### src/rtl/match_pkg.sv
// Shared types and codes for the match sequencer: FSM states, winner codes
// and tie-handling selections.
package match_pkg;

    typedef enum logic [2:0] {
        INN1  = 3'd0,
        BREAK = 3'd1,
        INN2  = 3'd2,
        SO1   = 3'd3,
        SO2   = 3'd4,
        DONE  = 3'd5
    } match_state_e;

    localparam logic [1:0] WIN_NONE = 2'b00;
    localparam logic [1:0] WIN_T1   = 2'b01;
    localparam logic [1:0] WIN_T2   = 2'b10;
    localparam logic [1:0] WIN_TIE  = 2'b11;

    localparam int unsigned TIE_DECLARE    = 0;
    localparam int unsigned TIE_SUPER_OVER = 1;

    // States in which deliveries are scored
    function automatic logic is_batting(match_state_e s);
        return (s == INN1) || (s == INN2) || (s == SO1) || (s == SO2);
    endfunction

endpackage

### src/rtl/innings_counter.sv
// Saturating runs/wickets/balls counters for one inning, reused for every
// inning; flags the delivery that ends the inning from post-update values.
module innings_counter #(
    parameter int unsigned RUN_W  = 8,
    parameter int unsigned WKT_W  = 4,
    parameter int unsigned BALL_W = 8
) (
    input  logic              clk_fpga,
    input  logic              reset,
    input  logic              clear,
    input  logic              accept,
    input  logic [2:0]        runs_in,
    input  logic              wicket_in,
    input  logic              extra_in,
    input  logic              chasing,
    input  logic [RUN_W-1:0]  target,
    input  logic [WKT_W-1:0]  limit_w,
    input  logic [BALL_W-1:0] limit_b,
    output logic [RUN_W-1:0]  run_cnt,
    output logic [WKT_W-1:0]  wkt_cnt,
    output logic [BALL_W-1:0] ball_cnt,
    output logic [RUN_W-1:0]  runs_upd_c,
    output logic              end_c
);

    localparam int unsigned SUM_W = RUN_W + 4;
    localparam logic [RUN_W-1:0]  RUN_MAX  = '1;
    localparam logic [WKT_W-1:0]  WKT_MAX  = '1;
    localparam logic [BALL_W-1:0] BALL_MAX = '1;

    logic [RUN_W-1:0]  runs_q, runs_d;
    logic [WKT_W-1:0]  wkts_q, wkts_d, wkts_upd;
    logic [BALL_W-1:0] balls_q, balls_d, balls_upd;
    logic [SUM_W-1:0]  run_sum;

    // Post-delivery values and end-of-inning detection
    always_comb begin
        run_sum    = SUM_W'(runs_q) + SUM_W'(runs_in) + SUM_W'(extra_in);
        runs_upd_c = (run_sum > SUM_W'(RUN_MAX)) ? RUN_MAX : run_sum[RUN_W-1:0];
        wkts_upd   = (wicket_in && (wkts_q != WKT_MAX)) ? wkts_q + WKT_W'(1) : wkts_q;
        balls_upd  = (!extra_in && (balls_q != BALL_MAX)) ? balls_q + BALL_W'(1) : balls_q;
        end_c      = accept && ((wkts_upd >= limit_w) || (balls_upd >= limit_b) ||
                                (chasing && (runs_upd_c >= target)));
    end

    always_comb begin
        runs_d  = runs_q;
        wkts_d  = wkts_q;
        balls_d = balls_q;
        if (clear) begin
            runs_d  = '0;
            wkts_d  = '0;
            balls_d = '0;
        end else if (accept) begin
            runs_d  = runs_upd_c;
            wkts_d  = wkts_upd;
            balls_d = balls_upd;
        end
    end

    always_ff @(posedge clk_fpga) begin
        if (reset) begin
            runs_q  <= '0;
            wkts_q  <= '0;
            balls_q <= '0;
        end else begin
            runs_q  <= runs_d;
            wkts_q  <= wkts_d;
            balls_q <= balls_d;
        end
    end

    assign run_cnt  = runs_q;
    assign wkt_cnt  = wkts_q;
    assign ball_cnt = balls_q;

endmodule

### src/rtl/match_controller.sv
// Match sequencer: innings 1 and 2, optional super over, result resolution
// and the batting-side display values.
module match_controller
    import match_pkg::*;
#(
    parameter int unsigned RUN_W     = 8,
    parameter int unsigned WKT_W     = 4,
    parameter int unsigned BALL_W    = 8,
    parameter int unsigned MAX_BALLS = 20,
    parameter int unsigned MAX_WKTS  = 5,
    parameter int unsigned TIE_MODE  = 0,
    parameter int unsigned SO_BALLS  = 6,
    parameter int unsigned SO_WKTS   = 2
) (
    input  logic              clk_fpga,
    input  logic              reset,
    input  logic              delivery_valid,
    input  logic [2:0]        delivery_runs,
    input  logic              delivery_wicket,
    input  logic              delivery_extra,
    input  logic              next_inning,
    output logic [2:0]        state,
    output logic              batting_team,
    output logic              inning_over,
    output logic              game_over,
    output logic [1:0]        winner,
    output logic [RUN_W-1:0]  bat_runs,
    output logic [WKT_W-1:0]  bat_wkts,
    output logic [BALL_W-1:0] bat_balls,
    output logic [RUN_W-1:0]  target,
    output logic [RUN_W-1:0]  runs_needed,
    output logic [BALL_W-1:0] balls_left
);

    localparam logic [RUN_W-1:0] RUN_MAX = '1;

    match_state_e state_q, state_d;
    match_state_e resume_q, resume_d;

    logic [RUN_W-1:0] first_runs_q, first_runs_d;
    logic [RUN_W-1:0] target_q, target_d;
    logic [1:0]       winner_q, winner_d;
    logic             inning_over_q, inning_over_d;
    logic             game_over_q, game_over_d;
    logic             batting_team_q, batting_team_d;

    logic              accept_c, chasing_c, super_c, inn_end_c;
    logic              score_gt_c, score_lt_c;
    logic [WKT_W-1:0]  limit_w_c;
    logic [BALL_W-1:0] limit_b_c;
    logic [RUN_W-1:0]  cnt_runs, runs_upd_c;
    logic [WKT_W-1:0]  cnt_wkts;
    logic [BALL_W-1:0] cnt_balls;

    // Limits follow the inning being played, or the one BREAK leads into
    always_comb begin
        accept_c   = delivery_valid && is_batting(state_q);
        chasing_c  = (state_q == INN2) || (state_q == SO2);
        super_c    = (state_q == SO1) || (state_q == SO2) ||
                     ((state_q == BREAK) && ((resume_q == SO1) || (resume_q == SO2)));
        limit_w_c  = super_c ? WKT_W'(SO_WKTS)   : WKT_W'(MAX_WKTS);
        limit_b_c  = super_c ? BALL_W'(SO_BALLS) : BALL_W'(MAX_BALLS);
        score_gt_c = runs_upd_c > first_runs_q;
        score_lt_c = runs_upd_c < first_runs_q;
    end

    innings_counter #(
        .RUN_W  (RUN_W),
        .WKT_W  (WKT_W),
        .BALL_W (BALL_W)
    ) u_innings_counter (
        .clk_fpga   (clk_fpga),
        .reset      (reset),
        .clear      (inn_end_c),
        .accept     (accept_c),
        .runs_in    (delivery_runs),
        .wicket_in  (delivery_wicket),
        .extra_in   (delivery_extra),
        .chasing    (chasing_c),
        .target     (target_q),
        .limit_w    (limit_w_c),
        .limit_b    (limit_b_c),
        .run_cnt    (cnt_runs),
        .wkt_cnt    (cnt_wkts),
        .ball_cnt   (cnt_balls),
        .runs_upd_c (runs_upd_c),
        .end_c      (inn_end_c)
    );

    always_ff @(posedge clk_fpga) begin
        if (reset) begin
            state_q  <= INN1;
            resume_q <= INN2;
        end else begin
            state_q  <= state_d;
            resume_q <= resume_d;
        end
    end

    always_comb begin
        state_d  = state_q;
        resume_d = resume_q;
        case (state_q)
            INN1: begin
                if (inn_end_c) begin
                    state_d  = BREAK;
                    resume_d = INN2;
                end
            end
            BREAK: begin
                if (next_inning) state_d = resume_q;
            end
            INN2: begin
                if (inn_end_c) begin
                    if (!score_gt_c && !score_lt_c && (TIE_MODE == TIE_SUPER_OVER)) begin
                        state_d  = BREAK;
                        resume_d = SO1;
                    end else begin
                        state_d = DONE;
                    end
                end
            end
            SO1: begin
                if (inn_end_c) begin
                    state_d  = BREAK;
                    resume_d = SO2;
                end
            end
            SO2: begin
                if (inn_end_c) state_d = DONE;
            end
            DONE: ;
            default: state_d = INN1;
        endcase
    end

    // Latched scores, target and result, registered alongside the state
    always_comb begin
        first_runs_d   = first_runs_q;
        target_d       = target_q;
        winner_d       = winner_q;
        inning_over_d  = inn_end_c;
        game_over_d    = (state_d == DONE);
        batting_team_d = batting_team_q;

        case (state_d)
            INN1, SO2: batting_team_d = 1'b0;
            INN2, SO1: batting_team_d = 1'b1;
            BREAK:     batting_team_d = (resume_d == INN2) || (resume_d == SO1);
            default:   batting_team_d = batting_team_q;
        endcase

        if (inn_end_c) begin
            case (state_q)
                INN1, SO1: begin
                    first_runs_d = runs_upd_c;
                    target_d     = (runs_upd_c == RUN_MAX) ? RUN_MAX : runs_upd_c + RUN_W'(1);
                end
                INN2: begin
                    if (score_gt_c)                   winner_d = WIN_T2;
                    else if (score_lt_c)              winner_d = WIN_T1;
                    else if (TIE_MODE == TIE_DECLARE) winner_d = WIN_TIE;
                    else                              target_d = '0;
                end
                SO2: begin
                    if (score_gt_c)      winner_d = WIN_T1;
                    else if (score_lt_c) winner_d = WIN_T2;
                    else                 winner_d = WIN_TIE;
                end
                default: ;
            endcase
        end
    end

    always_ff @(posedge clk_fpga) begin
        if (reset) begin
            first_runs_q   <= '0;
            target_q       <= '0;
            winner_q       <= WIN_NONE;
            inning_over_q  <= 1'b0;
            game_over_q    <= 1'b0;
            batting_team_q <= 1'b0;
        end else begin
            first_runs_q   <= first_runs_d;
            target_q       <= target_d;
            winner_q       <= winner_d;
            inning_over_q  <= inning_over_d;
            game_over_q    <= game_over_d;
            batting_team_q <= batting_team_d;
        end
    end

    assign state        = state_q;
    assign batting_team = batting_team_q;
    assign inning_over  = inning_over_q;
    assign game_over    = game_over_q;
    assign winner       = winner_q;
    assign bat_runs     = cnt_runs;
    assign bat_wkts     = cnt_wkts;
    assign bat_balls    = cnt_balls;
    assign target       = target_q;
    assign runs_needed  = ((target_q != '0) && (target_q > cnt_runs)) ? target_q - cnt_runs : '0;
    assign balls_left   = limit_b_c - cnt_balls;

endmodule

### config.mk
export PLATFORM = asap7
export DESIGN_NAME = match_controller
export DESIGN_NICKNAME = d
export VERILOG_FILES = /design/src/rtl/match_pkg.sv /design/src/rtl/innings_counter.sv /design/src/rtl/match_controller.sv
export SDC_FILE = /design/constraint.sdc
export NUM_CORES = 1
export LEC_CHECK = 0
export ABC_CLOCK_PERIOD_IN_PS = 1250
export BUFFER_PORTS_ARGS = -buffer_cell BUFx2_ASAP7_75t_R
export CAP_MARGIN = 20
export CORE_MARGIN = 1
export CORE_UTILIZATION = 60
export CORNER = BC
export DETAILED_ROUTE_END_ITERATION = 10
export PLACE_DENSITY = 0.89
export REMOVE_ABC_BUFFERS = 1
export SYNTH_ARGS = -nofsm -noshare
export SYNTH_HDL_FRONTEND = slang
export SYNTH_HIERARCHICAL = 1
export SYNTH_MINIMUM_KEEP_SIZE = 0
export SYNTH_SLANG_ARGS = --single-unit
### constraint.sdc
# times in ps, capacitances in fF
create_clock -name clk_fpga -period 1250 [get_ports clk_fpga]
set_input_delay 125 -clock clk_fpga [delete_from_list [all_inputs] [get_ports clk_fpga]]
set_output_delay 125 -clock clk_fpga [all_outputs]
set_load 1 [all_outputs]
### Word level (Yosys, flattened, before mapping)

Index checks and enable logic that the tools add are counted.
Widths: inputs -> output; s select.

* input bits: 9
* logic and storage cells: 92
* flip-flop bits (word level): 47

* reduce and logical (&&, ||, !) cells: 30
* $add $sub $neg: 7
* mux-type cells: 20
* equal/unequal tests: 17
* $lt $le $gt $ge: 7

Operators by type and width (count)
* $mux 8: 4
* $eq 3x2->1 const B: 7
* $mux 3: 6
* $add 8x1->8 const B: 2
* $gt 8x8->1: 2
* $eq 3x3->1 const B: 5
* $add 12x1->12: 1
* $gt 12x8->1 const B: 1
* $pmux 3 s4: 1
* $logic_or 1x1->1: 10
* $reduce_or 2->1: 5
* $add 8x3->9: 1
* $eq 8x8->1 const B: 1
* $ge 8x5->1: 1
* $ge 8x8->1: 1
* $lt 8x8->1: 1
* $ne 8x8->1 const B: 1
* $reduce_bool 8->1: 1
* $sub 5x8->8: 1
* $sub 8x8->8: 1
* $logic_and 1x1->1: 7
* $eq 3x1->1 const B: 2
* $logic_not 3->1: 2
* $mux 2: 3
* other kinds (13): 14

### Longest topological paths before layout

* depth after elaboration: 14
* gate-level depth with buffers: 19
* gate-level depth less buffers: 17

### By module

Netlist, hierarchy kept.

Modules (own cells, without submodules)
* match_controller: cells an instance 253, times used 1, area an instance 31.843 um^2
* innings_counter: cells an instance 225, times used 1, area an instance 25.690 um^2

### Least setup slack after synthesis

No wires, ideal clock.

* kind: input to register
* start point: input delivery_extra
* end point: register target_q[1] (netlist: target[1])
* cell stages on the path: 19
* buffers on the path: 3
* slack: 758.7 ps
* required time: 1234.9 ps
* data arrival time: 476.2 ps
* library setup time: 15.1 ps
* cells stage by stage: INVx2 FAx1 INVx1 FAx1 XNOR2x2 XNOR2x2 AO21x1 OA211x2 MAJx2 OR4x1 AO31x2 AOI21x1 BUFx4f NAND2x1 AO21x1 BUFx3 BUFx6f AO221x1 INVx1

* cells in the longest elaborated chain, start to end: 8
* elaborated cells on any way between the ends: 16
* classes of those cells: add/sub: 2; order compare: 3; eq/ne: 1; mux: 3; reduce/logical: 7

Ends and longest elaborated chain
* from (decl): RTL line match_controller.sv:20 `input logic delivery_extra,`
* $add 12x1->12 / $logic_not 1->1 (equally long branches): RTL line innings_counter.sv:38, innings_counter.sv:41
* $gt 12x8->1 / $logic_and 1x1->1 (equally long branches): RTL line innings_counter.sv:39, innings_counter.sv:41
* $mux 8, on equally long branches: RTL line innings_counter.sv:39, innings_counter.sv:41
* $ge 8x8->1 / $ge 8x5->1 (equally long branches): RTL line innings_counter.sv:43, innings_counter.sv:42
* $logic_and 1x1->1 / $logic_or 1x1->1 (equally long branches): RTL line innings_counter.sv:43, innings_counter.sv:42
* $logic_or 1x1->1 *: RTL line innings_counter.sv:42 `end_c = accept && ((wkts_upd >= limit_w) || (balls_upd >= limit_b) ||`
* $logic_and 1x1->1 *: RTL line innings_counter.sv:42
* named net inn_end_c: RTL line match_controller.sv:47 `logic accept_c, chasing_c, super_c, inn_end_c;`
* $reduce_and 2->1 (no source line) *
* to (signal assigned): RTL line match_controller.sv:185 `target_q <= target_d;`
* to (decl): RTL line match_controller.sv:41 `logic [RUN_W-1:0] target_q, target_d;`

Mark *: on every way through the listed nets, which the timed path passes. The rest lies on a longest branch.
A chain may end at the register's enable or synchronous reset.

### Worst setup path in the final report

* start point: input delivery_extra
* end point: register target_q[5] (netlist: target[5])

The elaborated chain is that of the path after synthesis.

==> impl_metrics.py <==
metrics = {
    "setup_path": {
        "crit_buf_inv": 4,
        "critPathSlowestCell": "AO21x1",
        "worstPathArrival_ps": 582,
        "cp.depth": 18,
        "crit_type": "primary input to flip-flop",
        "r2r-end": "target[5]",
        "endpoint_kind": "flip-flop",
        "r2r-start": "state[1]",
        "reg2reg_slack_ps": 726,
        "worstPathMaxFanout": 27,
        "critPathRequiredTime_ps": 1281,
        "r2r.worst_path.cells": 16,
        "critPathTopFamily": "compound AO/OA/AOI/OAI gates",
        "cp_common_cell": "AO21x1",
        "max_stage_delay_ps": 76,
        "cp_cell_sequence": "BUFx2 -> INVx2 -> FAx1 -> INVx1 -> FAx1 -> INVx1 -> MAJx2 -> AO21x1 -> OA211x2 -> MAJx2 -> OR4x1 -> AO31x2 -> AOI21x1 -> NAND2x1 -> AO21x1 -> OR2x2 -> AO21x1 -> OAI21x1",
        "start_kind": "primary input",
    },
    "detailed_routing": {
        "wl_per_cell_um": 1.91,
        "ant_nets": 0,
        "drt_iter0_drc": 195,
        "detail_route.first_pass.iterations": 4,
        "vias": 4556,
        "post_drt_via_cell_ratio": 7.40,
        "drc": 0,
        "wl_mm": 1.18,
    },
    "power": {
        "ir_drop_uv": 1040,
        "p_switching_uw": 60.6,
        "power_density_mw_per_mm2": 2660,
        "pwr-share-seq_pct": 37.9,
        "leakage_uw": 0.0436,
        "switching_share_pct": 35.7,
        "p_int_uw": 109,
        "pwr-share-clk_pct": 20.0,
        "power_uw": 170,
        "p_comb_share_pct": 42.1,
    },
    "yosys": {
        "synth-seq-area-share_pct": 23.8,
        "synth_cells": 478,
        "avgSynthCellArea_um2": 0.120,
        "ys_seq_elements": 47,
        "netlist_area_um2": 57.5,
        "yosysUniqueCellTypes": 55,
        "ys_warn_count": 33,
    },
    "global_routing": {
        "grt_pass1_vias": 4164,
        "grt_pass1_wl_mm": 1.88,
        "grt_max_degree": 28,
        "grt_overflow": 0,
        "track_usage_pct": 10.3,
    },
    "die": {
        "initial_utilization_pct": 62.6,
        "num_rows": 35,
        "die_area_um2": 139,
        "die_y_um": 11.8,
        "die_w_um": 11.8,
        "pin_count": 61,
        "fp.coreArea_um2": 91.9,
    },
    "sta": {
        "rsz0062_at_grt": "false",
        "timing.final.hold_violations": 0,
        "skew_ps": 6.33,
        "timing.hold.ws_ps": 43.3,
        "fin_crit_sh_pct": 44.1,
        "worst_pin_slew_ps": 165,
        "final-setup-viol-count": 0,
        "slew_viol_final": 0,
        "finalSetupTns_ps": 0,
        "clock.fmax_mhz": 1820,
        "fin_crit_ps": 551,
        "max_slew_margin_pct": 48.5,
    },
    "clock_tree": {
        "path_clk_slew_ps": 35,
        "clock_sinks": 47,
        "cts_buffers": 5,
        "root_buffer": "BUFx2",
        "cts_buffer_depth": 2,
        "h-tree-depth": 2,
        "cts_hold_buf": 0,
        "cts_resized": 0,
        "post-cts-setup-buffers": 0,
        "cts_tree": "done",
        "clk_latency_ps": 45,
    },
    "job": {
        "drv_cap": 0,
    },
    "finish": {
        "diodes": 0,
        "fin_util_pct": 69.5,
        "fillers": 478,
        "seq_area_um2": 13.7,
        "drive_gt1_share_pct": 41.0,
        "multi_input_area_um2": 38.1,
        "nets": 560,
        "syn_to_final_growth_pct": 10.9,
    },
    "outcome": {
        "status": "complete, no violations",
    },
    "placed_design": {
        "gp_congestion": 0.604,
        "dp_hpwl_um": 911,
        "portBuffers": 60,
    },
    "hold_path": {
        "hold_depth": 1,
        "min-delay-start": "target[2]",
        "min_path_type": "flip-flop to flip-flop",
        "hold_end": "target[2]",
    },
}
## final cells by class
class                   instances  share of cell area [%]
clock buffers                   6                   0.937
clock inverters                 2                   0.663
inverters                      76                    5.53
multi-input cells             331                    59.7
flip-flops and latches         47                    21.5
well taps                      70                    3.20
tie cells                      24                    1.65
repair buffers                 60                    6.86
## logic make-up after synthesis
group                    share of synthesized area (%)
other                                            0.152
AND/OR/NAND/NOR                                   24.7
buffers and inverters                             9.83
adder cells (fa/ha/maj)                           4.64
flip-flops                                        23.8
AO/OA/AOI/OAI                                     26.5
XOR/XNOR                                          10.4
## power by group through the flow
stage / clock network, uW / registers [uW] / logic [uW]
2_1_floorplan: 0 / 65.9 / 59.1
3_3_place_gp: 0 / 66.4 / 69.5
3_5_place_dp: 0 / 66.4 / 70.5
4_1_cts: 33.9 / 64.3 / 70.9
5_1_grt: 35.5 / 64.6 / 73.7
6_report: 33.9 / 64.4 / 71.3
## sequential cells by signal, summed over array words and instances (netlist names)
| signal | count |
|---|---|
| resume_q | 3 |
| u_innings_counter/wkt_cnt | 4 |
| inning_over | 1 |
| state | 3 |
| first_runs_q | 8 |
| batting_team | 1 |
| winner | 2 |
| u_innings_counter/run_cnt | 8 |
| game_over | 1 |
| target | 8 |
| u_innings_counter/ball_cnt | 8 |
## worst max path at each step
stage	startpoint	end
floorplan	delivery_extra	target[5]
global placement	delivery_extra	target[5]
detailed placement	delivery_extra	target[5]
CTS	delivery_extra	target[5]
global route	delivery_extra	target[5]
finish	delivery_extra	target[5]
## synth_stat cells (all sizes together)
cell type	count	area, um2
AO21	29	2.55
XOR2	12	1.92
AND2	15	1.37
MAJ	11	1.44
OR3	20	1.76
NOR3	3	0.481
AND5	3	0.525
OR5	1	0.117
AND3	21	1.87
AO22	2	0.262
AO221	8	1.18
OA21	22	2.25
OA22	5	0.729
OAI22	2	0.292
AO211	1	0.233
AO32	2	0.233
TIEHI	1	0.0437
INV	76	3.53
AOI211	3	0.525
DFFHQN	47	13.7
OR4	9	0.948
OA222	1	0.175
AOI22	1	0.146
AO31	2	0.467
OAI21	9	1.05
OR2	10	0.904
NAND2	33	3.12
AND4	15	1.56
FA	6	1.22
BUF	22	2.13
NOR2	15	1.37
OA211	34	3.97
TIELO	1	0.0437
XNOR2	25	4.08
NAND3	1	0.160
AOI21	10	1.17
## metal layers
layer / global-route usage [%] / wire length (um) / up-vias / part of all wire, %
M1: - / - / 1745 / -
M2: 23.0 / 410 / 2446 / 35
M3: 21.9 / 604 / 312 / 51
M4: 2.41 / 122 / 53 / 10
M5: 2.47 / 38 / 0 / 3.2
M6: 0 / 0 / 0 / 0
M7: 0 / 0 / - / 0
## cells in the final DEF (no fill, tap or decap), drive strengths merged, types with 3 or more instances in the layout
cell type	count
TIEHI	3
NOR3	3
OAI21	9
AND3	21
INV	77
AO221	8
OA21	22
OA22	5
OR4	9
NOR2	15
AND4	15
FA	6
OA211	34
OR3	20
AOI21	10
AOI211	3
TIELO	21
DFFHQN	47
AND2	15
MAJ	11
AND5	3
NAND2	33
OR2	10
XOR2	12
BUF	66
AO21	29
XNOR2	25
## worst reg2reg max path, delay by kind of cell, from the launching register on
family,cells,stage delay (ps)
adders and majority gates,1,22
and+or+nand+nor,6,157
AOI/OAI and AO/OA,8,218
buffers and inverters,1,37
DFF,1,77
## stage by stage
| stage | cell area (um2) | setup slack (ps) | instances |
|---|---|---|---|
| floorplan | 56.4 | 709 | 478 |
| global placement | 62.8 | 676 | 608 |
| detailed placement | 62.8 | 666 | 608 |
| CTS | 63.8 | 707 | 616 |
| global route | 63.8 | 692 | 616 |
| finish | 63.8 | 699 | 616 |
(Power assumes the default switching activity.)
